This run uses the IHP SG13G2 PDK with a modified .lib file. The gates' delay, capacitance and power values were changed, so the results differ from those of the original IHP SG13G2. The other PDK files (.lef, .gds, wire RC) are unchanged.

### config.mk
export PLATFORM = ihp-sg13g2
export DESIGN_NAME = tlk2711_wr_cmd_arb_flat
export DESIGN_NICKNAME = d
export VERILOG_FILES = /design/src/rtl/tlk2711_wr_cmd_arb_if.sv /design/src/rtl/tlk2711_wr_cmd_arb.sv /design/src/flat_wrapper.sv
export SDC_FILE = /design/constraint.sdc
export NUM_CORES = 1
export LEC_CHECK = 0
export BUFFER_PORTS_ARGS = -buffer_cell sg13g2_buf_4
export CORE_AREA = 24 24 210 213
export CTS_CLUSTER_DIAMETER = 150
export DETAILED_ROUTE_END_ITERATION = 8
export DIE_AREA = 0 0 234 237
export LIB_FILES = /design/modified/sg13g2_stdcell_typ_1p20V_25C.lib
export MAX_ROUTING_LAYER = Metal4
export PLACE_DENSITY = 0.75
export SETUP_SLACK_MARGIN = 0.3
export SLEW_MARGIN = 20
export SYNTH_ARGS = -nofsm -noshare
export SYNTH_HDL_FRONTEND = slang
export SYNTH_SLANG_ARGS = --single-unit
### constraint.sdc
create_clock -name clk -period 3.2 [get_ports clk]
set_input_delay 0.64 -clock clk [delete_from_list [all_inputs] [get_ports clk]]
set_output_delay 0.64 -clock clk [all_outputs]
set_load 0.005 [all_outputs]
### src/rtl/tlk2711_wr_cmd_arb_if.sv
// Signal bundle between the rx links, the write-command arbiter and the shared tlk2711 DMA write channel.
// slave is the arbiter's view; master is the view of whatever drives the links and DMA.
interface tlk2711_wr_cmd_arb_if #(
    parameter int NUM_CH          = 2,
    parameter int ADDR_WIDTH      = 32,
    parameter int DLEN_WIDTH      = 16,
    parameter int DATA_WIDTH      = 16,
    parameter int WBYTE_WIDTH     = 2,
    parameter int MAX_OUTSTANDING = 4
);
    localparam int CMD_W = DLEN_WIDTH + ADDR_WIDTH;
    localparam int OUT_W = $clog2(MAX_OUTSTANDING) + 1;

    logic [NUM_CH-1:0]             i_ch_cmd_req;
    logic [NUM_CH*CMD_W-1:0]       i_ch_cmd_data;
    logic [NUM_CH-1:0]             o_ch_cmd_ack;
    logic [NUM_CH-1:0]             i_ch_wr_valid;
    logic [NUM_CH*WBYTE_WIDTH-1:0] i_ch_wr_keep;
    logic [NUM_CH*DATA_WIDTH-1:0]  i_ch_wr_data;
    logic [NUM_CH-1:0]             o_ch_wr_ready;
    logic [NUM_CH-1:0]             o_ch_wr_finish;
    logic                          o_wr_cmd_req;
    logic [CMD_W-1:0]              o_wr_cmd_data;
    logic                          i_wr_cmd_ack;
    logic                          o_dma_wr_valid;
    logic [WBYTE_WIDTH-1:0]        o_dma_wr_keep;
    logic [DATA_WIDTH-1:0]         o_dma_wr_data;
    logic                          i_dma_wr_ready;
    logic                          i_wr_finish;
    logic [OUT_W-1:0]              o_outstanding;
    logic                          o_busy;

    modport slave (
        input  i_ch_cmd_req, i_ch_cmd_data, i_ch_wr_valid, i_ch_wr_keep, i_ch_wr_data,
               i_wr_cmd_ack, i_dma_wr_ready, i_wr_finish,
        output o_ch_cmd_ack, o_ch_wr_ready, o_ch_wr_finish, o_wr_cmd_req, o_wr_cmd_data,
               o_dma_wr_valid, o_dma_wr_keep, o_dma_wr_data, o_outstanding, o_busy
    );

    modport master (
        output i_ch_cmd_req, i_ch_cmd_data, i_ch_wr_valid, i_ch_wr_keep, i_ch_wr_data,
               i_wr_cmd_ack, i_dma_wr_ready, i_wr_finish,
        input  o_ch_cmd_ack, o_ch_wr_ready, o_ch_wr_finish, o_wr_cmd_req, o_wr_cmd_data,
               o_dma_wr_valid, o_dma_wr_keep, o_dma_wr_data, o_outstanding, o_busy
    );
endinterface

### src/rtl/tlk2711_wr_cmd_arb.sv
// Round-robin arbiter sharing one tlk2711 DMA write channel among NUM_CH rx links.
// An in-order owner FIFO steers write data to the DMA and finish pulses back to the links.
module tlk2711_wr_cmd_arb #(
    parameter int NUM_CH          = 2,
    parameter int ADDR_WIDTH      = 32,
    parameter int DLEN_WIDTH      = 16,
    parameter int DATA_WIDTH      = 16,
    parameter int WBYTE_WIDTH     = 2,
    parameter int MAX_OUTSTANDING = 4
) (
    input  logic clk,
    input  logic rst,
    input  logic i_soft_rst,
    tlk2711_wr_cmd_arb_if.slave bus
);
    localparam int CMD_W = DLEN_WIDTH + ADDR_WIDTH;
    localparam int ID_W  = (NUM_CH > 1) ? $clog2(NUM_CH) : 1;
    localparam int IDX_W = $clog2(MAX_OUTSTANDING);
    localparam int PTR_W = IDX_W + 1;
    localparam int WB_SH = $clog2(WBYTE_WIDTH);

    typedef enum logic [1:0] {S_IDLE, S_ISSUE, S_ACKD} state_t;

    typedef struct packed {
        logic [ID_W-1:0]       id;
        logic [DLEN_WIDTH-1:0] beats;
    } entry_t;

    // len rounded up to whole beats; a zero-length command still moves one beat
    function automatic logic [DLEN_WIDTH-1:0] beats_of(input logic [DLEN_WIDTH-1:0] len);
        logic [DLEN_WIDTH-1:0] rem;
        rem = len & DLEN_WIDTH'(WBYTE_WIDTH - 1);
        if (len == '0) return DLEN_WIDTH'(1);
        return (len >> WB_SH) + DLEN_WIDTH'(rem != '0);
    endfunction

    logic                  srst;
    state_t                state_q, state_d;
    logic [ID_W-1:0]       rr_q, rr_d, gnt_q, gnt_d, sel_ch;
    logic                  sel_found;
    logic                  req_q, req_d;
    logic [CMD_W-1:0]      cmd_q, cmd_d;
    logic [NUM_CH-1:0]     ack_q, ack_d, fin_q;
    logic                  push, pop, full, has_owner, beat_fire, last_beat;
    logic [PTR_W-1:0]      wr_ptr, rd_ptr, dp, outstanding;
    logic [DLEN_WIDTH-1:0] beat_cnt;
    entry_t                fifo [MAX_OUTSTANDING];
    entry_t                own_e;

    assign srst        = rst | i_soft_rst;
    assign outstanding = wr_ptr - rd_ptr;
    assign full        = (outstanding == PTR_W'(MAX_OUTSTANDING));
    assign pop         = bus.i_wr_finish & (wr_ptr != rd_ptr);

    // first requester at or after rr_q, wrapping
    always_comb begin
        int idx;
        sel_found = 1'b0;
        sel_ch    = '0;
        idx       = 0;
        for (int k = 0; k < NUM_CH; k++) begin
            idx = int'(rr_q) + k;
            if (idx >= NUM_CH) idx = idx - NUM_CH;
            if (!sel_found && bus.i_ch_cmd_req[idx]) begin
                sel_found = 1'b1;
                sel_ch    = ID_W'(idx);
            end
        end
    end

    always_comb begin
        state_d = state_q;
        rr_d    = rr_q;
        gnt_d   = gnt_q;
        req_d   = req_q;
        cmd_d   = cmd_q;
        ack_d   = '0;
        push    = 1'b0;
        case (state_q)
            S_IDLE: begin
                if (sel_found && !full) begin
                    gnt_d   = sel_ch;
                    cmd_d   = bus.i_ch_cmd_data[sel_ch*CMD_W +: CMD_W];
                    req_d   = 1'b1;
                    state_d = S_ISSUE;
                end
            end
            S_ISSUE: begin
                if (bus.i_wr_cmd_ack) begin
                    req_d        = 1'b0;
                    ack_d[gnt_q] = 1'b1;
                    push         = 1'b1;
                    rr_d         = (gnt_q == ID_W'(NUM_CH - 1)) ? '0 : gnt_q + 1'b1;
                    state_d      = S_ACKD;
                end
            end
            // the link still shows its request while the ack pulse is out; skip one cycle
            S_ACKD:  state_d = S_IDLE;
            default: state_d = S_IDLE;
        endcase
    end

    always_ff @(posedge clk) begin
        if (srst) begin
            state_q  <= S_IDLE;
            rr_q     <= '0;
            gnt_q    <= '0;
            req_q    <= 1'b0;
            cmd_q    <= '0;
            ack_q    <= '0;
            fin_q    <= '0;
            wr_ptr   <= '0;
            rd_ptr   <= '0;
            dp       <= '0;
            beat_cnt <= '0;
        end else begin
            state_q <= state_d;
            rr_q    <= rr_d;
            gnt_q   <= gnt_d;
            req_q   <= req_d;
            cmd_q   <= cmd_d;
            ack_q   <= ack_d;
            fin_q   <= '0;
            if (push) wr_ptr <= wr_ptr + 1'b1;
            if (pop) begin
                fin_q[fifo[rd_ptr[IDX_W-1:0]].id] <= 1'b1;
                rd_ptr <= rd_ptr + 1'b1;
            end
            if (beat_fire) begin
                if (last_beat) begin
                    beat_cnt <= '0;
                    dp       <= dp + 1'b1;
                end else begin
                    beat_cnt <= beat_cnt + 1'b1;
                end
            end
        end
    end

    always_ff @(posedge clk) begin
        if (push) fifo[wr_ptr[IDX_W-1:0]] <= '{id: gnt_q, beats: beats_of(cmd_q[CMD_W-1:ADDR_WIDTH])};
    end

    // data owner is the oldest entry whose beats are not all transferred
    assign has_owner = (dp != wr_ptr);
    assign own_e     = fifo[dp[IDX_W-1:0]];
    assign beat_fire = bus.o_dma_wr_valid & bus.i_dma_wr_ready;
    assign last_beat = (beat_cnt == own_e.beats - 1'b1);

    always_comb begin
        bus.o_dma_wr_valid = 1'b0;
        bus.o_dma_wr_keep  = '0;
        bus.o_dma_wr_data  = '0;
        bus.o_ch_wr_ready  = '0;
        if (has_owner) begin
            bus.o_dma_wr_valid          = bus.i_ch_wr_valid[own_e.id];
            bus.o_dma_wr_keep           = bus.i_ch_wr_keep[own_e.id*WBYTE_WIDTH +: WBYTE_WIDTH];
            bus.o_dma_wr_data           = bus.i_ch_wr_data[own_e.id*DATA_WIDTH +: DATA_WIDTH];
            bus.o_ch_wr_ready[own_e.id] = bus.i_dma_wr_ready;
        end
    end

    assign bus.o_wr_cmd_req   = req_q;
    assign bus.o_wr_cmd_data  = cmd_q;
    assign bus.o_ch_cmd_ack   = ack_q;
    assign bus.o_ch_wr_finish = fin_q;
    assign bus.o_outstanding  = outstanding;
    assign bus.o_busy         = (outstanding != '0) | (state_q != S_IDLE);
endmodule
### src/flat_wrapper.sv
// flat-port wrapper written by rule: the top's interface ports become plain ports
module tlk2711_wr_cmd_arb_flat 
#(
    parameter int NUM_CH          = 2,
    parameter int ADDR_WIDTH      = 32,
    parameter int DLEN_WIDTH      = 16,
    parameter int DATA_WIDTH      = 16,
    parameter int WBYTE_WIDTH     = 2,
    parameter int MAX_OUTSTANDING = 4
)
  (clk, rst, i_soft_rst, bus_i_ch_cmd_req, bus_i_ch_cmd_data, bus_i_ch_wr_valid, bus_i_ch_wr_keep, bus_i_ch_wr_data, bus_i_wr_cmd_ack, bus_i_dma_wr_ready, bus_i_wr_finish, bus_o_ch_cmd_ack, bus_o_ch_wr_ready, bus_o_ch_wr_finish, bus_o_wr_cmd_req, bus_o_wr_cmd_data, bus_o_dma_wr_valid, bus_o_dma_wr_keep, bus_o_dma_wr_data, bus_o_outstanding, bus_o_busy);
  tlk2711_wr_cmd_arb_if #(.NUM_CH(NUM_CH), .ADDR_WIDTH(ADDR_WIDTH), .DLEN_WIDTH(DLEN_WIDTH), .DATA_WIDTH(DATA_WIDTH), .WBYTE_WIDTH(WBYTE_WIDTH), .MAX_OUTSTANDING(MAX_OUTSTANDING)) bus_i ();
  input  logic clk;
  input  logic rst;
  input  logic i_soft_rst;
  input wire logic [$bits(bus_i.i_ch_cmd_req)-1:0] bus_i_ch_cmd_req;
  input wire logic [$bits(bus_i.i_ch_cmd_data)-1:0] bus_i_ch_cmd_data;
  input wire logic [$bits(bus_i.i_ch_wr_valid)-1:0] bus_i_ch_wr_valid;
  input wire logic [$bits(bus_i.i_ch_wr_keep)-1:0] bus_i_ch_wr_keep;
  input wire logic [$bits(bus_i.i_ch_wr_data)-1:0] bus_i_ch_wr_data;
  input wire logic [$bits(bus_i.i_wr_cmd_ack)-1:0] bus_i_wr_cmd_ack;
  input wire logic [$bits(bus_i.i_dma_wr_ready)-1:0] bus_i_dma_wr_ready;
  input wire logic [$bits(bus_i.i_wr_finish)-1:0] bus_i_wr_finish;
  output wire logic [$bits(bus_i.o_ch_cmd_ack)-1:0] bus_o_ch_cmd_ack;
  output wire logic [$bits(bus_i.o_ch_wr_ready)-1:0] bus_o_ch_wr_ready;
  output wire logic [$bits(bus_i.o_ch_wr_finish)-1:0] bus_o_ch_wr_finish;
  output wire logic [$bits(bus_i.o_wr_cmd_req)-1:0] bus_o_wr_cmd_req;
  output wire logic [$bits(bus_i.o_wr_cmd_data)-1:0] bus_o_wr_cmd_data;
  output wire logic [$bits(bus_i.o_dma_wr_valid)-1:0] bus_o_dma_wr_valid;
  output wire logic [$bits(bus_i.o_dma_wr_keep)-1:0] bus_o_dma_wr_keep;
  output wire logic [$bits(bus_i.o_dma_wr_data)-1:0] bus_o_dma_wr_data;
  output wire logic [$bits(bus_i.o_outstanding)-1:0] bus_o_outstanding;
  output wire logic [$bits(bus_i.o_busy)-1:0] bus_o_busy;
  assign bus_i.i_ch_cmd_req = bus_i_ch_cmd_req;
  assign bus_i.i_ch_cmd_data = bus_i_ch_cmd_data;
  assign bus_i.i_ch_wr_valid = bus_i_ch_wr_valid;
  assign bus_i.i_ch_wr_keep = bus_i_ch_wr_keep;
  assign bus_i.i_ch_wr_data = bus_i_ch_wr_data;
  assign bus_i.i_wr_cmd_ack = bus_i_wr_cmd_ack;
  assign bus_i.i_dma_wr_ready = bus_i_dma_wr_ready;
  assign bus_i.i_wr_finish = bus_i_wr_finish;
  assign bus_o_ch_cmd_ack = bus_i.o_ch_cmd_ack;
  assign bus_o_ch_wr_ready = bus_i.o_ch_wr_ready;
  assign bus_o_ch_wr_finish = bus_i.o_ch_wr_finish;
  assign bus_o_wr_cmd_req = bus_i.o_wr_cmd_req;
  assign bus_o_wr_cmd_data = bus_i.o_wr_cmd_data;
  assign bus_o_dma_wr_valid = bus_i.o_dma_wr_valid;
  assign bus_o_dma_wr_keep = bus_i.o_dma_wr_keep;
  assign bus_o_dma_wr_data = bus_i.o_dma_wr_data;
  assign bus_o_outstanding = bus_i.o_outstanding;
  assign bus_o_busy = bus_i.o_busy;
  tlk2711_wr_cmd_arb #(.NUM_CH(NUM_CH), .ADDR_WIDTH(ADDR_WIDTH), .DLEN_WIDTH(DLEN_WIDTH), .DATA_WIDTH(DATA_WIDTH), .WBYTE_WIDTH(WBYTE_WIDTH), .MAX_OUTSTANDING(MAX_OUTSTANDING)) u_core (.clk(clk), .rst(rst), .i_soft_rst(i_soft_rst), .bus(bus_i));
endmodule
### ihp-sg13g2_excerpts/config.mk
# From ihp-sg13g2/config.mk (excerpt)
# A value set with ?= is a default, which the design's own settings replace.
export DONT_USE_CELLS += \
sg13g2_lgcp_1 \
sg13g2_sighold \
sg13g2_slgcp_1 \
sg13g2_dfrbp_2
export IO_PLACER_V ?= Metal2
export IO_PLACER_H ?= Metal3
export MIN_ROUTING_LAYER    ?= Metal2
export MAX_ROUTING_LAYER    ?= Metal5
### ihp-sg13g2_excerpts/tech.lef
# From ihp-sg13g2/lef/sg13g2_tech.lef (excerpt)
LAYER Metal2
  TYPE ROUTING ;
  DIRECTION VERTICAL ;
  PITCH 0.48 ;
  WIDTH 0.20 ;
END Metal2
LAYER Metal3
  TYPE ROUTING ;
  DIRECTION HORIZONTAL ;
  PITCH 0.42 ;
  WIDTH 0.20 ;
END Metal3
LAYER Metal4
  TYPE ROUTING ;
  DIRECTION VERTICAL ;
  PITCH 0.48 ;
  WIDTH 0.20 ;
END Metal4
LAYER Metal5
  TYPE ROUTING ;
  DIRECTION HORIZONTAL ;
  PITCH 0.42 ;
  WIDTH 0.20 ;
END Metal5
# From ihp-sg13g2/lef/sg13g2_stdcell.lef (excerpt)
SITE CoreSite
  CLASS CORE ;
  SIZE 0.48 BY 3.78 ;
END CoreSite
### ihp-sg13g2_excerpts/setRC.tcl
# From ihp-sg13g2/setRC.tcl (excerpt)
# Resistance in kohm and capacitance in pF, per um of wire. Final timing uses extracted values instead.
set_layer_rc -layer Metal2 -resistance 2.53519E-03 -capacitance 1.69121E-04
set_layer_rc -layer Metal3 -resistance 1.54329E-03 -capacitance 1.82832E-04
set_layer_rc -layer Metal4 -resistance 6.31424E-04 -capacitance 1.66454E-04
set_layer_rc -layer Metal5 -resistance 6.84051E-04 -capacitance 8.57431E-05
set_wire_rc -signal -resistance 2.07259E-03 -capacitance 1.73072E-04
set_wire_rc -clock -resistance 2.48603E-03 -capacitance 1.44812E-04
### ihp-sg13g2_excerpts/modified/cells.lib
/* modified .lib (not the original values) */
/* An excerpt, not the whole library; the values are the modified ones that the flow read. It holds,
   for a selection of cell families, the type with the most instances after synthesis of the first
   run. It also covers part of the worst setup path after layout of the first run. Some of that
   path's arcs have their delay table, with only the index points near the path's slews and loads.
   Of an arc's conditions, only those that set its delay on the path are kept. The other tables are
   samples, cut to their first index points. Everything else is left out. */
/* /design/modified/sg13g2_stdcell_typ_1p20V_25C.lib (modified) */
library (sg13g2_stdcell_typ_1p20V_25C) {
  delay_model : table_lookup;
  capacitive_load_unit (1,pf);
  leakage_power_unit : "1pW";
  time_unit : "1ns";
  voltage_unit : "1V";
  nom_voltage : 1.2;
  power_lut_template (POWER_7x7ds1) {
    variable_1 : input_transition_time;
    variable_2 : total_output_net_capacitance;
  }
  lu_table_template (TIMING_DELAY_7x7ds1) {
    variable_1 : input_net_transition;
    variable_2 : total_output_net_capacitance;
  }
  power_lut_template (passive_POWER_7x1ds1) {
    variable_1 : input_transition_time;
  }
  cell (sg13g2_a21oi_1) {
    area : 9.072;
    cell_leakage_power : 159.123;
    pin (Y) {
      direction : "output";
      function : "!((A1*A2)+B1)";
      timing () {
        related_pin : "A1";
        timing_sense : negative_unate;
        timing_type : combinational;
        cell_rise (TIMING_DELAY_7x7ds1) {
          index_1 ("0.0186, 0.0966");
          index_2 ("0.001, 0.0234");
          values ( \
            "0.0309607, 0.117944", \
            "0.0479475, 0.139367" \
          );
        }
      }
    }
    pin (A1) {
      direction : "input";
      capacitance : 0.0020796;
    }
    pin (A2) {
      direction : "input";
      capacitance : 0.00210415;
    }
    pin (B1) {
      direction : "input";
      capacitance : 0.00198602;
    }
  }
  cell (sg13g2_and2_1) {
    area : 9.072;
    cell_leakage_power : 172.013;
    pin (X) {
      direction : "output";
      function : "(A*B)";
      timing () {
        related_pin : "A";
        timing_sense : positive_unate;
        timing_type : combinational;
        cell_rise (TIMING_DELAY_7x7ds1) {
          index_1 ("0.0186, 0.0966, 0.174");
          index_2 ("0.001, 0.0234");
          values ( \
            "0.0391155, 0.0796984", \
            "0.0581074, 0.0992645", \
            "0.0705705, 0.112215" \
          );
        }
      }
    }
    pin (A) {
      direction : "input";
      capacitance : 0.00246628;
    }
    pin (B) {
      direction : "input";
      capacitance : 0.00246004;
    }
  }
  cell (sg13g2_buf_1) {
    area : 7.2576;
    cell_leakage_power : 136.793;
    pin (X) {
      direction : "output";
      function : "A";
      timing () {
        related_pin : "A";
        timing_sense : positive_unate;
        timing_type : combinational;
        cell_rise (TIMING_DELAY_7x7ds1) {
          index_1 ("0.0966, 0.174, 0.3294, 0.6408");
          index_2 ("0.0234, 0.039, 0.0648, 0.108");
          values ( \
            "0.0895368, 0.115725, 0.158814, 0.231014", \
            "0.102467, 0.128606, 0.171767, 0.243871", \
            "0.121622, 0.147712, 0.190678, 0.262697", \
            "0.149405, 0.17527, 0.218182, 0.289934" \
          );
        }
      }
    }
    pin (A) {
      direction : "input";
      capacitance : 0.00228602;
    }
  }
  cell (sg13g2_dfrbpq_1) {
    area : 48.9888;
    cell_leakage_power : 786.195;
    pin (Q) {
      direction : "output";
      function : "IQ";
      timing () {
        related_pin : "CLK";
        timing_sense : non_unate;
        timing_type : rising_edge;
        cell_rise (TIMING_DELAY_7x7ds1) {
          index_1 ("0.0186, 0.0966");
          index_2 ("0.0234, 0.039");
          values ( \
            "0.223772, 0.267521", \
            "0.262299, 0.306165" \
          );
        }
      }
    }
    pin (CLK) {
      direction : "input";
      capacitance : 0.00224344;
      internal_power () {
        rise_power (passive_POWER_7x1ds1) {
          index_1 ("0.0186, 0.0966");
          values ( \
            "0.0154655, 0.0149247" \
          );
        }
      }
    }
    pin (D) {
      direction : "input";
      capacitance : 0.00114989;
    }
    pin (RESET_B) {
      direction : "input";
      capacitance : 0.00412019;
    }
    ff (IQ,IQN) {
      clear : "RESET_B'";
      clocked_on : "CLK";
      next_state : "D";
    }
  }
  cell (sg13g2_inv_1) {
    area : 5.4432;
    cell_leakage_power : 93.8748;
    pin (Y) {
      direction : "output";
      function : "!(A)";
      timing () {
        related_pin : "A";
        timing_sense : negative_unate;
        timing_type : combinational;
        cell_rise (TIMING_DELAY_7x7ds1) {
          index_1 ("0.0186, 0.0966, 0.174");
          index_2 ("0.001, 0.0234, 0.039");
          values ( \
            "0.0158348, 0.0653706, 0.0986655", \
            "0.0306717, 0.0980818, 0.132703", \
            "0.0380837, 0.123993, 0.162652" \
          );
        }
      }
    }
    pin (A) {
      direction : "input";
      capacitance : 0.0028101;
    }
  }
  cell (sg13g2_mux2_1) {
    area : 18.144;
    cell_leakage_power : 199.535;
    pin (X) {
      direction : "output";
      function : "(!S*A0)+(S*A1)";
      internal_power () {
        related_pin : "S";
        rise_power (POWER_7x7ds1) {
          index_1 ("0.0186, 0.0966, 0.174");
          index_2 ("0.001, 0.0234");
          values ( \
            "0.00798756, 0.00832249", \
            "0.00790718, 0.00822512", \
            "0.00787972, 0.00813536" \
          );
        }
      }
    }
    pin (A0) {
      direction : "input";
      capacitance : 0.00264152;
    }
    pin (A1) {
      direction : "input";
      capacitance : 0.00274038;
    }
    pin (S) {
      direction : "input";
      capacitance : 0.00479779;
    }
  }
  cell (sg13g2_mux4_1) {
    area : 38.1024;
    pin (X) {
      direction : "output";
      function : "(A0*(!S0*!S1))+(A1*(S0*!S1))+(A2*(!S0*S1))+(A3*(S0*S1))";
      timing () {
        related_pin : "S0";
        timing_sense : negative_unate;
        timing_type : combinational;
        when : "(A2 * !A3 * S1)";
        cell_fall (TIMING_DELAY_7x7ds1) {
          index_1 ("0.174, 0.3294");
          index_2 ("0.001, 0.0234, 0.039");
          values ( \
            "0.181779, 0.23828, 0.266207", \
            "0.207794, 0.26416, 0.291974" \
          );
        }
      }
    }
    pin (A0) {
      direction : "input";
      capacitance : 0.00264328;
    }
    pin (A1) {
      direction : "input";
      capacitance : 0.00262175;
    }
    pin (A2) {
      direction : "input";
      capacitance : 0.002642;
    }
    pin (A3) {
      direction : "input";
      capacitance : 0.00270067;
    }
    pin (S0) {
      direction : "input";
      capacitance : 0.00783634;
    }
    pin (S1) {
      direction : "input";
      capacitance : 0.00476715;
    }
  }
  cell (sg13g2_nand2_1) {
    area : 7.2576;
    cell_leakage_power : 99.9321;
    pin (Y) {
      direction : "output";
      function : "!(A*B)";
    }
    pin (A) {
      direction : "input";
      capacitance : 0.00271277;
    }
    pin (B) {
      direction : "input";
      capacitance : 0.00279943;
    }
  }
  cell (sg13g2_nand4_1) {
    area : 10.8864;
    pin (Y) {
      direction : "output";
      function : "!(A*B*C*D)";
      timing () {
        related_pin : "B";
        timing_sense : negative_unate;
        timing_type : combinational;
        cell_fall (TIMING_DELAY_7x7ds1) {
          index_1 ("0.0186, 0.0966");
          index_2 ("0.001, 0.0234, 0.039");
          values ( \
            "0.0427339, 0.149519, 0.222919", \
            "0.0582627, 0.168735, 0.242495" \
          );
        }
      }
    }
    pin (A) {
      direction : "input";
      capacitance : 0.00269877;
    }
    pin (B) {
      direction : "input";
      capacitance : 0.00282972;
    }
    pin (C) {
      direction : "input";
      capacitance : 0.00284733;
    }
    pin (D) {
      direction : "input";
      capacitance : 0.00281938;
    }
  }
  cell (sg13g2_nor2_1) {
    area : 7.2576;
    cell_leakage_power : 75.4604;
    pin (Y) {
      direction : "output";
      function : "!(A+B)";
      timing () {
        related_pin : "A";
        timing_sense : negative_unate;
        timing_type : combinational;
        cell_fall (TIMING_DELAY_7x7ds1) {
          index_1 ("0.0186, 0.0966");
          index_2 ("0.001, 0.0234");
          values ( \
            "0.0168485, 0.0513619", \
            "0.0344626, 0.0825755" \
          );
        }
      }
      internal_power () {
        related_pin : "B";
        rise_power (POWER_7x7ds1) {
          index_1 ("0.0186, 0.0966");
          index_2 ("0.001, 0.0234");
          values ( \
            "0.00221144, 0.00262507", \
            "0.00212886, 0.0023743" \
          );
        }
      }
    }
    pin (A) {
      direction : "input";
      capacitance : 0.00285824;
    }
    pin (B) {
      direction : "input";
      capacitance : 0.00274392;
    }
  }
  cell (sg13g2_o21ai_1) {
    area : 9.072;
    cell_leakage_power : 158.3;
    pin (Y) {
      direction : "output";
      function : "!((A1+A2)*B1)";
      timing () {
        related_pin : "A2";
        timing_sense : negative_unate;
        timing_type : combinational;
        cell_rise (TIMING_DELAY_7x7ds1) {
          index_1 ("0.0966, 0.174");
          index_2 ("0.001, 0.0234, 0.039, 0.0648");
          values ( \
            "0.0703179, 0.201594, 0.287773, 0.429765", \
            "0.0868336, 0.229436, 0.315966, 0.457989" \
          );
        }
      }
    }
    pin (A1) {
      direction : "input";
      capacitance : 0.0028321;
    }
    pin (A2) {
      direction : "input";
      capacitance : 0.0028061;
    }
    pin (B1) {
      direction : "input";
      capacitance : 0.00269609;
    }
  }
  cell (sg13g2_or2_1) {
    area : 9.072;
    cell_leakage_power : 104.554;
    pin (X) {
      direction : "output";
      function : "(A+B)";
    }
    pin (A) {
      direction : "input";
      capacitance : 0.00167875;
    }
    pin (B) {
      direction : "input";
      capacitance : 0.00156204;
    }
  }
  cell (sg13g2_or3_1) {
    area : 12.7008;
    pin (X) {
      direction : "output";
      function : "(A+B+C)";
      timing () {
        related_pin : "A";
        timing_sense : positive_unate;
        timing_type : combinational;
        cell_rise (TIMING_DELAY_7x7ds1) {
          index_1 ("0.0966, 0.174, 0.3294");
          index_2 ("0.001, 0.0234");
          values ( \
            "0.0664285, 0.109291", \
            "0.0839406, 0.127491", \
            "0.109649, 0.154819" \
          );
        }
      }
    }
    pin (A) {
      direction : "input";
      capacitance : 0.00176408;
    }
    pin (B) {
      direction : "input";
      capacitance : 0.00171879;
    }
    pin (C) {
      direction : "input";
      capacitance : 0.00163409;
    }
  }
  cell (sg13g2_tiehi) {
    area : 7.2576;
    cell_leakage_power : 70.26;
    pin (L_HI) {
      direction : "output";
      function : "1";
    }
  }
  cell (sg13g2_xnor2_1) {
    area : 14.5152;
    cell_leakage_power : 251.249;
    pin (Y) {
      direction : "output";
      function : "!(A^B)";
      timing () {
        related_pin : "A";
        timing_sense : non_unate;
        timing_type : combinational;
        cell_rise (TIMING_DELAY_7x7ds1) {
          index_1 ("0.0186, 0.0966");
          index_2 ("0.001, 0.0234, 0.039");
          values ( \
            "0.0522203, 0.178958, 0.265293", \
            "0.0786603, 0.20984, 0.296524" \
          );
        }
      }
    }
    pin (A) {
      direction : "input";
      capacitance : 0.00489096;
    }
    pin (B) {
      direction : "input";
      capacitance : 0.00442683;
    }
  }
}
(results with the modified .lib)
# Word-level counts from Yosys, hierarchy flattened
# Memories as Yosys holds them, arrays and structs flattened. A register that Yosys moved wholly into a read port is not among the register bits.
# Cells that the tools add are included.
[word_totals]
regBits = 82
ramBits = 68
inputBits = 142
output_inout_bits = 78
wordCells = 116
n_memories = 1
[classes]
add_sub_neg = 11
multipliers = 1
magnitude_cmp = 10
eq_ne = 7
shifts = 3
mux = 45
bitwise = 8
n_reduce_logical = 19
[memory_table]
columns = ["memory", "depth", "width", "read_ports", "rd_ports_with_merged_regs", "write_ports", "line", "source"]
rows = [
  ["u_core.fifo", 4, 17, 2, 2, 1, "tlk2711_wr_cmd_arb.sv:47", "entry_t fifo [MAX_OUTSTANDING];"],
]
[op_table]
columns = ["operator", "n"]
rows = [
  ["96-bit by 8-bit indexed part select with 48-bit output", 1],
  ["16-bit 2-to-1 mux", 5],
  ["32-bit by 3-bit less-than comparator with 1-bit output, second input constant", 2],
  ["32-bit 2-to-1 mux", 2],
  ["32-bit by 3-bit >= comparator with 1-bit output, second input constant", 1],
  ["32-bit by 6-bit indexed part select with 16-bit output", 1],
  ["32-bit by 3-bit subtractor with 32-bit output, second input constant", 1],
  ["1-bit 2-to-1 mux", 25],
  ["15-bit by 1-bit adder with 16-bit output", 1],
  ["16-bit by 1-bit adder with 16-bit output, second input constant", 1],
  ["16-bit == test", 1],
  ["16-bit logical NOT", 1],
  ["2-bit 2-to-1 mux", 8],
  ["16-bit by 1-bit subtractor with 16-bit output, second input constant", 1],
  ["3-bit by 1-bit adder with 3-bit output, second input constant", 3],
  ["2-bit AND reduction", 4],
  ["1-bit by 2-bit less-than comparator with 1-bit output, second input constant", 3],
  ["3-bit != test", 2],
  ["1-bit logical AND", 5],
  ["2-bit case mux with 2 select lines", 1],
  ["2-bit nonzero test", 2],
  ["4-bit by 3-bit indexed part select with 2-bit output", 1],
  ["1-bit demux with 1-bit select", 3],
  ["3-bit == test, second input constant", 1],
  ["21 further kinds", 28],
]

# Logic depth before layout (Yosys ltp)
# Gate-level depths: netlist of the first run.
[logic_depth]
word_depth = 12
ltp_mapped = 13

# Least setup slack after synthesis of the first run
# OpenSTA, ideal clock, no wires.
[synth_path]
kind = "input -> output"
from = "input bus_i_ch_wr_valid[0]"
to = "output bus_o_dma_wr_valid"
arrival_time_ps = 773
slack_ps = 1787
path_stages = 2
cell_sequence = "mux2_1 and2_1"
[synth_between]
elab_chain_len = 3
[synth_lines]
columns = ["element", "line", "source"]
rows = [
  ["from (decl)", "flat_wrapper.sv:18", "input wire logic [$bits(bus_i.i_ch_wr_valid)-1:0] bus_i_ch_wr_valid;"],
  ["1-bit 2-to-1 mux (not written as such) (2 in series)", "tlk2711_wr_cmd_arb.sv:156", "bus.o_dma_wr_valid = bus.i_ch_wr_valid[own_e.id];"],
  ["1-bit 2-to-1 mux", "tlk2711_wr_cmd_arb.sv:155", "if (has_owner) begin"],
  ["to (decl)", "flat_wrapper.sv:29", "output wire logic [$bits(bus_i.o_dma_wr_valid)-1:0] bus_o_dma_wr_valid;"],
]
# No other way between the ends. The select of a mux whose other input is x is not followed.

# Use of the excerpt's cells after synthesis of the first run
[synth_cell_usage]
columns = ["cell", "n", "total_area_um2"]
rows = [
  ["nor2_1", 191, 1386.2],
  ["dfrbpq_1", 154, 7544.3],
  ["mux2_1", 78, 1415.2],
  ["a21oi_1", 65, 589.7],
  ["buf_1", 59, 428.2],
  ["xnor2_1", 33, 479.0],
  ["nand2_1", 31, 225.0],
  ["and2_1", 27, 244.9],
  ["mux4_1", 18, 685.8],
  ["nand4_1", 14, 152.4],
  ["inv_1", 13, 70.8],
  ["o21ai_1", 12, 108.9],
  ["or2_1", 7, 63.5],
  ["or3_1", 5, 63.5],
  ["tiehi", 1, 7.3],
  ["other types (18)", 159, 1870.6],
  ["all cells", 867, 15335.3],
]

# Worst setup path after layout of the first run, arc by arc
# With extracted wires. A load is pins plus wire; the timer also models wire resistance, so a delay can differ from the table's value at that load.
[layout_launch]
kind = "register -> register"
launch_clock_arrival_ns = 0.2052
[layout_path_arcs]
columns = ["cell", "arc", "edge_in_out", "input_wire_delay_ns", "input_transition_ns", "fanout", "output_load_pF", "cell_delay_ns", "t_out_ns"]
rows = [
  ["dfrbpq_1", "CLK to Q", "rise to rise", 0.0000, 0.0145, 3, 0.0237, 0.2224, 0.4277],
  ["buf_1", "A to X", "rise to rise", 0.0001, 0.1030, 8, 0.0877, 0.1960, 0.6238],
  ["buf_1", "A to X", "rise to rise", 0.0006, 0.2151, 8, 0.0904, 0.2177, 0.8421],
  ["mux4_1", "S0 to X", "rise to fall", 0.0032, 0.2227, 5, 0.0169, 0.2299, 1.0752],
  ["nor2_1", "B to Y", "fall to rise", 0.0001, 0.0593, 4, 0.0148, 0.0891, 1.1645],
  ["nand4_1", "B to Y", "rise to fall", 0.0001, 0.0937, 3, 0.0147, 0.1248, 1.2894],
  ["nor4_1", "A to Y", "fall to rise", 0.0003, 0.1215, 1, 0.0055, 0.1342, 1.4239],
  ["or3_1", "A to X", "rise to rise", 0.0001, 0.1035, 1, 0.0049, 0.0754, 1.4994],
  ["nand3_1", "B to Y", "rise to fall", 0.0000, 0.0210, 7, 0.0202, 0.1021, 1.6015],
  ["o21ai_1", "A2 to Y", "fall to rise", 0.0001, 0.1100, 5, 0.0296, 0.2401, 1.8418],
  ["buf_1", "A to X", "rise to rise", 0.0005, 0.2523, 7, 0.0338, 0.1294, 1.9717],
  ["nor2_1", "A to Y", "rise to fall", 0.0003, 0.0867, 1, 0.0030, 0.0363, 2.0083],
]
[layout_path_end]
arrival_time_ns = 2.0083
required_time_ns = 3.2884
slack_ns = 1.2800

(results with the modified .lib)
==> out/qor.yml, run 1 <==
status: "complete, but fails checks"
violations: "max-fanout violations"
synth_seq_cells: 154
hold_class: "register to register"
metal4_length_microns: 447
final_cell_mix: "buf_4 (219), nor2_1 (191), dfrbpq_1 (154), tiehi (154), mux2_1 (78)"
drtAntennaViolNets: 0
syn_avg_cell_area_sq_um: 17.7
yosys_warnings: 1
critical_path.max_fanout: 8
grt_pass1_wl_mm: 50.7
syn-cell-area_sq_um: 15300
setup_tns_ns: 0
final_nets: 1425
hpwl_mm: 27.7
setup_viol: 0
drt_iter0_markers: 297
drv_fanout: 1
vias: 6916
syn2layout_area_growth_pct: 36.7
ios: 220
report.final.slew_viol_count: 0
path_class: "register to register"
die_w_microns: 234
gp_congestion: 0.811
crit_path_top_delay_cell: "o21ai_1"
cap_violations: 0
drtPass1Iterations: 4
wirelength_mm: 33.2
cts_resized: 0
rows: 49
cts.sinks: 154
rsz0062_at_grt: "false"
tritoncts: "built"
antenna_found_initial: 0
cts_buffer_depth: 3
root_buffer: "buf_8"
layout_commonest_cell: "buf_4"
clkLatencyLatePin_ns: 0.21
start_util_pct: 44.6
syn_inst: 867
p_leak_nw: 1220
crit_buf_inv: 3
cts-buffers-inserted: 49
first_global_vias: 7458
path_common_cell: "buf_1"
critPathTopFamily: "simple AND/OR/NAND/NOR gates"
wl_per_cell_microns: 25.8
coreArea_sq_um: 34400
skew_ns: 0.00766
track_usage_pct: 11.1
taps: 0
synth-seq-area-share_pct: 49.2
ir_drop_mv: 6.09
io_buffers: 219
max_freq_mhz: 521
critPathLaunchType: "register"
gr-total-overflow: 0
path_clk_slew_ns: 0.01
wl_metal2_mm: 15.8
drive_above_1_share_pct: 22.0
cts_max_level: 5
cp_cell_sequence: "buf_1 -> buf_1 -> mux4_1 -> nor2_1 -> nand4_1 -> nor4_1 -> or3_1 -> nand3_1 -> o21ai_1 -> buf_1 -> nor2_1"
wl_metal3_mm: 16.9
synth_cell_types: 33
hold_ws_ns: 0.254
postCtsSetupRepairBufs: 0
crit_path_end_kind: "register"
crit_required_ns: 3.29
power.density_nw_per_um2: 331
tightest_slew_ns: 0.286
n_antenna_cell: 0
die_y_microns: 237
critPathMaxStageDelay_ns: 0.24
r2r_slack_ns: 1.28
place_area_sq_um: 19400
die_area_sq_um: 55500
via_per_inst: 5.37
hold_buffers: 0
design_area_sq_um: 21000
finalCritPeriodShare_pct: 60.0
min_period_ns: 1.92
critPathArrivalTime_ns: 2.01
relSlewSlack_pct: 88.6
drc: 0
hold_violations: 0
grt_max_degree: 17
-- per-stage QoR --
| step | std cells | power, mW | util (%) | setup WS, ns |
|---|---|---|---|---|
| 2_1_floorplan | 1020 | 4.24 | - | 1.79 |
| 3_3_place_gp | 1232 | 4.48 | 56.5 | 1.38 |
| 3_5_place_dp | 1232 | 4.49 | 56.5 | 1.31 |
| 4_1_cts | 1287 | 6.96 | 61.0 | 1.30 |
| 5_1_grt | 1287 | 7.11 | 61.0 | 1.12 |
| 6_report | 1287 | 6.94 | 61.0 | 1.28 |
-- registers in the layout, indices dropped and copies added (netlist names), named ones only --
register                   flops
u_core.beat_cnt               16
u_core.bus.o_ch_cmd_ack        2
u_core.bus.o_ch_wr_finish      2
u_core.bus.o_wr_cmd_data      48
u_core.bus.o_wr_cmd_req        1
u_core.dp                      3
u_core.fifo                   68
u_core.gnt_q                   1
u_core.rd_ptr                  3
u_core.rr_q                    1
u_core.state_q                 2
u_core.wr_ptr                  3
-- logic make-up after synthesis --
group,synth area share (%)
flip-flops,49.2
AO/OA/AOI/OAI,4.82
AND/OR/NAND/NOR,22.6
buffers and inverters,4.61
XOR/XNOR,5.02
other,0.0473
multiplexers,13.7
-- final timing paths --
check / from / to / depth (start not counted)
min reg2reg: u_core.fifo[3][15] / u_core.fifo[3][15] / 2
max: register / u_core.beat_cnt[2] / 11
max reg2reg: register / u_core.beat_cnt[2] / 11
min: u_core.fifo[3][15] / u_core.fifo[3][15] / 2
-- routing by layer --
layer   global-route usage [%]  vias up  share of wire [%]
Metal5                       -        -                  0
Metal4                   0.112        0                1.3
Metal3                    14.4       79                 51
Metal2                    17.8     3066                 48
Metal1                       -     3771                  -
-- power by group --
part,internal [mW],switching [mW]
Sequential,3.85,0.0518
Clock,1.85,0.601
Combinational,0.341,0.231
Total,6.05,0.883
-- worst reg2reg max path, stage by stage (launching register included) --
cell and delay (ns):
dfrbpq_1 0.22, buf_1 0.20, buf_1 0.22, mux4_1 0.23, nor2_1 0.09, nand4_1 0.12
nor4_1 0.13, or3_1 0.08, nand3_1 0.10, o21ai_1 0.24, buf_1 0.13, nor2_1 0.04
-- synthesized netlist by cell type (all sizes together) --
master	instances	share of area (%)
nand2	32	1.5
or4	4	0.38
xnor2	33	3.1
dfrbpq	154	49
nand4	14	0.99
buf	67	4.2
a21oi	65	3.8
nand2b	5	0.30
tiehi	1	0.047
nor4	10	0.92
and4	7	0.66
nor2	201	9.7
nor2b	9	0.53
nor3	58	3.5
and3	7	0.58
and2	27	1.6
xor2	20	1.9
mux4	18	4.5
or2	7	0.41
mux2	78	9.2
nand3b	2	0.17
a22oi	1	0.071
or3	5	0.41
o21ai	12	0.71
nand3	15	0.89
inv	13	0.46
a221oi	2	0.19
-- final cells by class --
type,instances,area [sq um]
fillers,1732,13400
multi-input cells,632,7080
inverters,13,70.8
repair buffers,279,3610
clock buffers,55,1550
flip-flops and latches,154,7540
tie cells,154,1120
Power figures use the tool's default switching activity.
==> inputs of run 2 (changes only) <==
- clock period: 3.2 -> 2 ns (I/O delays scaled with it)
(results with the modified .lib)
==> run 2 against run 1 <==
  * The run still ends with max-fanout violations unresolved
  * Global-route usage grew 0.37 points
  * Largest power group unchanged
  * Clock skew is 0.0026 ns higher
  * Non-clock buffer count increased by 14
  * Sequential share of layout area decreased by 0.19 points
  * Critical path type is now register to output port
  * Routed wire length grew 2.3%
  * Sequential power grew 60%
==> out/qor.yml, run 2 (synthesized netlist as in run 1, its figures left out) <==
antenna_found_initial: 0  # unchanged
layout_commonest_cell: "buf_4"
setup_viol: 0  # unchanged
finalCritPeriodShare_pct: 79.0
wl_per_cell_microns: 26.1  # +1.2%
taps: 0  # unchanged
utilization_pct: 61.3  # +0.34 points
cts_buffer_depth: 3  # unchanged
hpwl_mm: 28.4  # +2.6%
hold_class: "register to register"
cp_cell_sequence: "buf_1 -> mux4_1 -> buf_1 -> buf_1 -> mux2_1 -> and2_1 -> buf_4"
critPathArrivalTime_ns: 1.18  # -0.83 ns
coreArea_sq_um: 34400  # unchanged
hold_violations: 0  # unchanged
die_w_microns: 234  # unchanged
critPathTopFamily: "buffers and inverters"
crit_path_top_delay_cell: "dfrbpq_2"
root_buffer: "buf_8"
via_per_inst: 5.36  # -0.30%
critPathMaxStageDelay_ns: 0.23  # about the same
ios: 220  # unchanged
dp_slack_ns: 0.372  # -0.938 ns
regArea_sq_um: 7550  # about the same
wirelength_mm: 33.9  # +2.3%
status: "complete, but fails checks"
cts.sinks: 154  # unchanged
fill_cells: 1774  # +2.4%
ir_drop_mv: 6.75  # +11%
hold_ws_ns: 0.253  # -0.000632 ns
drtPass1Iterations: 4  # unchanged
crit_required_ns: 1.60  # -1.69 ns
final_nets: 1439  # +0.98%
p_leak_nw: 1200  # -1.3%
path_clk_slew_ns: 0.01  # about the same
start_util_pct: 44.6  # unchanged
largest_register_ffs: 68  # unchanged
setup_tns_ns: 0  # unchanged
violations: "max-fanout violations"
drive_above_1_share_pct: 22.2  # +0.22 points
postLayoutSetupSlackWorst_ns: 0.420  # -0.860 ns
final_cell_mix: "buf_4 (220), nor2_1 (191), tiehi (154)"
vias: 6970  # +0.78%
track_usage_pct: 11.5  # +0.37 points
drt_iter0_markers: 387  # +30%
min_period_ns: 1.58
clkLatencyLatePin_ns: 0.21  # about the same
relSlewSlack_pct: 81.1  # -7.5 points
path_class: "register to output port"
cts-buffers-inserted: 49  # unchanged
tightest_slew_ns: 0.473  # +0.187 ns
crit_path_end_kind: "output port"
die_y_microns: 237  # unchanged
rows: 49  # unchanged
critPathLaunchType: "register"
report.final.slew_viol_count: 0  # unchanged
final_cell_count_no_fill: 1301  # +1.1%
rsz0062_at_grt: "false"
syn2layout_area_growth_pct: 37.5
critical_path.max_fanout: 6  # -2
io_buffers: 219  # unchanged
gr-total-overflow: 0  # unchanged
drtAntennaViolNets: 0  # unchanged
cap_violations: 0  # unchanged
path_common_cell: "buf_1"
cts_max_level: 5  # unchanged
drv_fanout: 1  # unchanged
drc: 0  # unchanged
tritoncts: "built"
power.density_nw_per_um2: 527  # +59%
skew_ns: 0.0103  # +0.00261 ns
die_area_sq_um: 55500  # unchanged
first_global_vias: 7568  # +1.5%
crit_buf_inv: 4  # +1
multi_input_area_sq_um: 7080  # unchanged
dp_cells: 1241  # +0.73%
n_antenna_cell: 0  # unchanged
grt_max_degree: 17  # unchanged
gp_congestion: 0.822  # +1.3%
max_freq_mhz: 633
grt_pass1_wl_mm: 52.4  # +3.4%
==> run 2: changes by cell type in the layout (fill, tap and decap cells not counted) <==
cell / delta
buf_1: +9
buf_2: +4
buf_4: +1
dfrbpq_1: -1
dfrbpq_2: +1
==> run 2: report_power, final <==
part | switching (mW) | total, mW | internal (mW)
combinational | 0.374 | 0.933 | 0.559
sequential | 0.0848 | 6.25 | 6.17
clock | 0.958 | 3.93 | 2.97
==> run 2: repair_timing <==
item                       4_1_cts  5_1_grt
gates resized for setup          0        1
hold buffers                     0        0
setup buffers                    0        5
setup endpoints to repair        0       17
==> run 2: layer usage <==
| layer | vias up | wire [microns] | share of wire (%) | GRT usage, % |
|---|---|---|---|---|
| Metal5 | - | 0 | 0 | - |
| Metal2 | 3080 | 16400 | 48 | 18.5 |
| Metal3 | 85 | 17000 | 50 | 14.9 |
| Metal1 | 3805 | - | - | - |
| Metal4 | 0 | 475 | 1.4 | 0.0160 |
==> run 2: layout make-up <==
| type | instances | area share [%] |
|---|---|---|
| inverters | 13 | 0.336 |
| clock buffers | 55 | 7.34 |
| multi-input cells | 632 | 33.6 |
| flip-flops and latches | 154 | 35.8 |
| tie cells | 154 | 5.30 |
| repair buffers | 293 | 17.7 |
==> run 2: path summary, 6_finish.rpt <==
| check | endpoint | slack (ns) | from | depth (start not counted) |
|---|---|---|---|---|
| worst max register to register | u_core.beat_cnt[3] | 0.46 | register | 12 |
| worst max-delay path | bus_o_dma_wr_data[4] | 0.42 | register | 7 |
| worst min-delay path | u_core.fifo[2][15] | 0.25 | u_core.fifo[2][15] | 2 |
| worst min register to register | u_core.fifo[2][15] | 0.25 | u_core.fifo[2][15] | 2 |
==> run 2: worst reg2reg max path: stages (launching register included) <==
cell	delay (ns)
dfrbpq_2	0.23
buf_4	0.11
mux4_1	0.18
nor4_2	0.09
buf_2	0.06
nand4_1	0.11
nor4_1	0.13
or3_1	0.07
nand3_1	0.11
o21ai_1	0.09
buf_1	0.10
buf_1	0.10
nor2_1	0.03
==> run 2: per-stage QoR <==
step           instance area, sq um  power [mW]
3_5_place_dp                  19500        7.19
2_1_floorplan                 16400        6.78
3_3_place_gp                  19500        7.17
4_1_cts                       21000        11.1
6_report                      21100        11.1
5_1_grt                       21100        11.4
==> inputs of run 3 (changes only) <==
- PLACE_DENSITY: 0.75 -> 0.77
- clock period: 2 -> 1.3 ns (I/O delays scaled with it)
(results with the modified .lib)
==> run 3 against run 2 <==
  * The flow still finishes with violations (max-fanout violations)
  * Die area unchanged
  * Final area up 14%
  * Critical path depth up 8
  * First-iteration DRC count up 13%
  * Clock-buffer cell count up 1
  * Sequential power up 54%
  * Final cell count up 9.4%
  * Highest routed layer unchanged
==> out/qor.yml, run 3 (synthesized netlist as in run 1, its figures left out) <==
status: "complete, but fails checks"
violations: "max-fanout violations"
cap_violations: 0  # unchanged
rows: 49  # unchanged
wirelength_mm: 38.8  # +14%
drive_above_1_share_pct: 36.7  # +14 points
hold_violations: 0  # unchanged
root_buffer: "buf_8"
track_usage_pct: 12.1  # +0.64 points
first_global_vias: 7968  # +5.3%
power.density_nw_per_um2: 739  # +40%
setup_viol: 0  # unchanged
hpwl_mm: 28.5  # +0.30%
crit_required_ns: 1.39  # -0.21 ns
min_to: "u_core.state_q[1]"
wl_per_cell_microns: 27.3  # +4.7%
crit_buf_inv: 7  # +3
coreArea_sq_um: 34400  # unchanged
layout_commonest_cell: "buf_4"
final_cell_count_no_fill: 1423  # +9.4%
clkLatencyLatePin_ns: 0.21  # about the same
max_freq_mhz: 771
skew_ns: 0.0124  # +0.00214 ns
drtPass1Iterations: 4  # unchanged
antenna_found_initial: 0  # unchanged
postLayoutSetupSlackWorst_ns: 0.00218  # -0.418 ns
r2r_end: "u_core.beat_cnt[14]"
p_leak_nw: 1090  # -9.1%
whs_path_depth: 3  # +1
dp_cells: 1258  # +1.4%
tightest_slew_ns: 0.210  # -0.263 ns
min_period_ns: 1.30
gr-total-overflow: 0  # unchanged
r2r_slack_ns: 0.002  # -0.46 ns
io_buffers: 219  # unchanged
drt_iter0_markers: 439  # +13%
drc: 0  # unchanged
min_from: "bus_i_wr_cmd_ack"
ir_drop_mv: 6.17  # -8.6%
critPathLaunchType: "register"
vias: 7699  # +10%
report.final.slew_viol_count: 0  # unchanged
tritoncts: "built"
power.total_mw: 17.8  # +60%
start_util_pct: 44.6  # unchanged
via_per_inst: 5.41  # +0.99%
critPathMaxStageDelay_ns: 0.18  # -0.05 ns
final_cell_mix: "buf_4 (210), tiehi (154), dfrbpq_1 (144)"
hold_class: "input pin to register"
drv_fanout: 1  # unchanged
cts.sinks: 154  # unchanged
cts-buffers-inserted: 49  # unchanged
critPathTopFamily: "simple AND/OR/NAND/NOR gates"
hold_buffers: 0  # unchanged
crit_path_top_delay_cell: "dfrbpq_2"
n_antenna_cell: 0  # unchanged
die_w_microns: 234  # unchanged
path_class: "register to register"
taps: 0  # unchanged
cp_cell_sequence: "buf_8 -> buf_8 -> mux4_1 -> nor3_2 -> buf_2 -> buf_1 -> nand4_1 -> and4_1 -> nor4_2 -> nand2_2 -> o21ai_1 -> buf_2 -> buf_2 -> buf_8 -> nor2_2"
crit_path_end_kind: "register"
drtAntennaViolNets: 0  # unchanged
grt_pass1_wl_mm: 55.5  # +6.0%
syn2layout_area_growth_pct: 56.8
final_nets: 1560  # +8.4%
critPathArrivalTime_ns: 1.39  # +0.21 ns
finalCritPeriodShare_pct: 99.8
r2r.worst_path.cells: 15  # +3
die_area_sq_um: 55500  # unchanged
cts_buffer_depth: 3  # unchanged
relSlewSlack_pct: 91.6  # +10 points
rsz0062_at_grt: "true"
cts_max_level: 5  # unchanged
largest_register_ffs: 68  # unchanged
die_y_microns: 237  # unchanged
grt_max_degree: 17  # unchanged
dp_slack_ns: 0.0208  # -0.351 ns
critical_path.max_fanout: 6  # unchanged
ios: 220  # unchanged
gp_congestion: 0.823  # +0.12%
path_clk_slew_ns: 0.01  # about the same
run 3: changes by cell type in the layout (fill, tap and decap cells not counted), moves of 21 or more:
cell | previous run | this run
nor2_1 | 191 | 135
nor2_2 | 10 | 66
nor3_1 | 57 | 10
nor3_2 | 1 | 48
buf_1 | 75 | 116
buf_2 | 4 | 42
buf_8 | 33 | 65
a21oi_1 | 65 | 41
a21oi_2 | 0 | 24
buf_16 | 16 | 37
run 3: layer usage:
metal,global-route usage (%),up-vias,wire [microns]
Metal3,15.2,190,18100
Metal1,-,4064,-
Metal4,0.00798,0,1170
Metal5,-,-,0
Metal2,20.2,3445,19600
run 3: timing repair:
action / 4_1_cts / 5_1_grt
setup buffers: 70 / 39
endpoints found under the setup margin: 110 / 146
gates resized for setup: 93 / 172
pin swaps: 40 / 94
run 3: worst max path at each step:
stage,slack [ns],endpoint,cells past startpoint
floorplan,0.08,u_core.beat_cnt[7],13
global placement,0.03,u_core.beat_cnt[14],11
detailed placement,0.02,u_core.beat_cnt[14],11
finish,0.002,u_core.beat_cnt[14],15
CTS,0.07,bus_o_dma_wr_data[6],8
global route,-0.06,u_core.beat_cnt[2],14
run 3: per-stage QoR:
stage | cell area [sq um] | util [%] | setup TNS (ns) | hold slack [ns]
3_5_place_dp | 19700 | 57.4 | 0 | 0.253
6_report | 24000 | 69.9 | 0 | 0.196
2_1_floorplan | 16500 | - | 0 | 0.237
4_1_cts | 22500 | 65.4 | 0 | 0.169
3_3_place_gp | 19700 | 57.4 | 0 | 0.249
5_1_grt | 24000 | 69.9 | -1.07 | 0.175
run 3: where the power goes:
group	switching [mW]	internal, mW
Combinational	0.776	1.28
Sequential	0.126	9.49
Clock	1.52	4.58
run 3: layout make-up:
| type | count | area, sq um |
|---|---|---|
| tie cells | 154 | 1120 |
| multi-input cells | 632 | 7810 |
| inverters | 13 | 70.8 |
| flip-flops and latches | 154 | 7560 |
| fillers | 1446 | 10400 |
| repair buffers | 414 | 5930 |
| clock buffers | 56 | 1550 |
run 3: tightest hold or removal path: cells and delay by family:
kind | cells | cell delay, ns
buffers and inverters | 1 | 0.04
and+or+nand+nor | 2 | 0.07
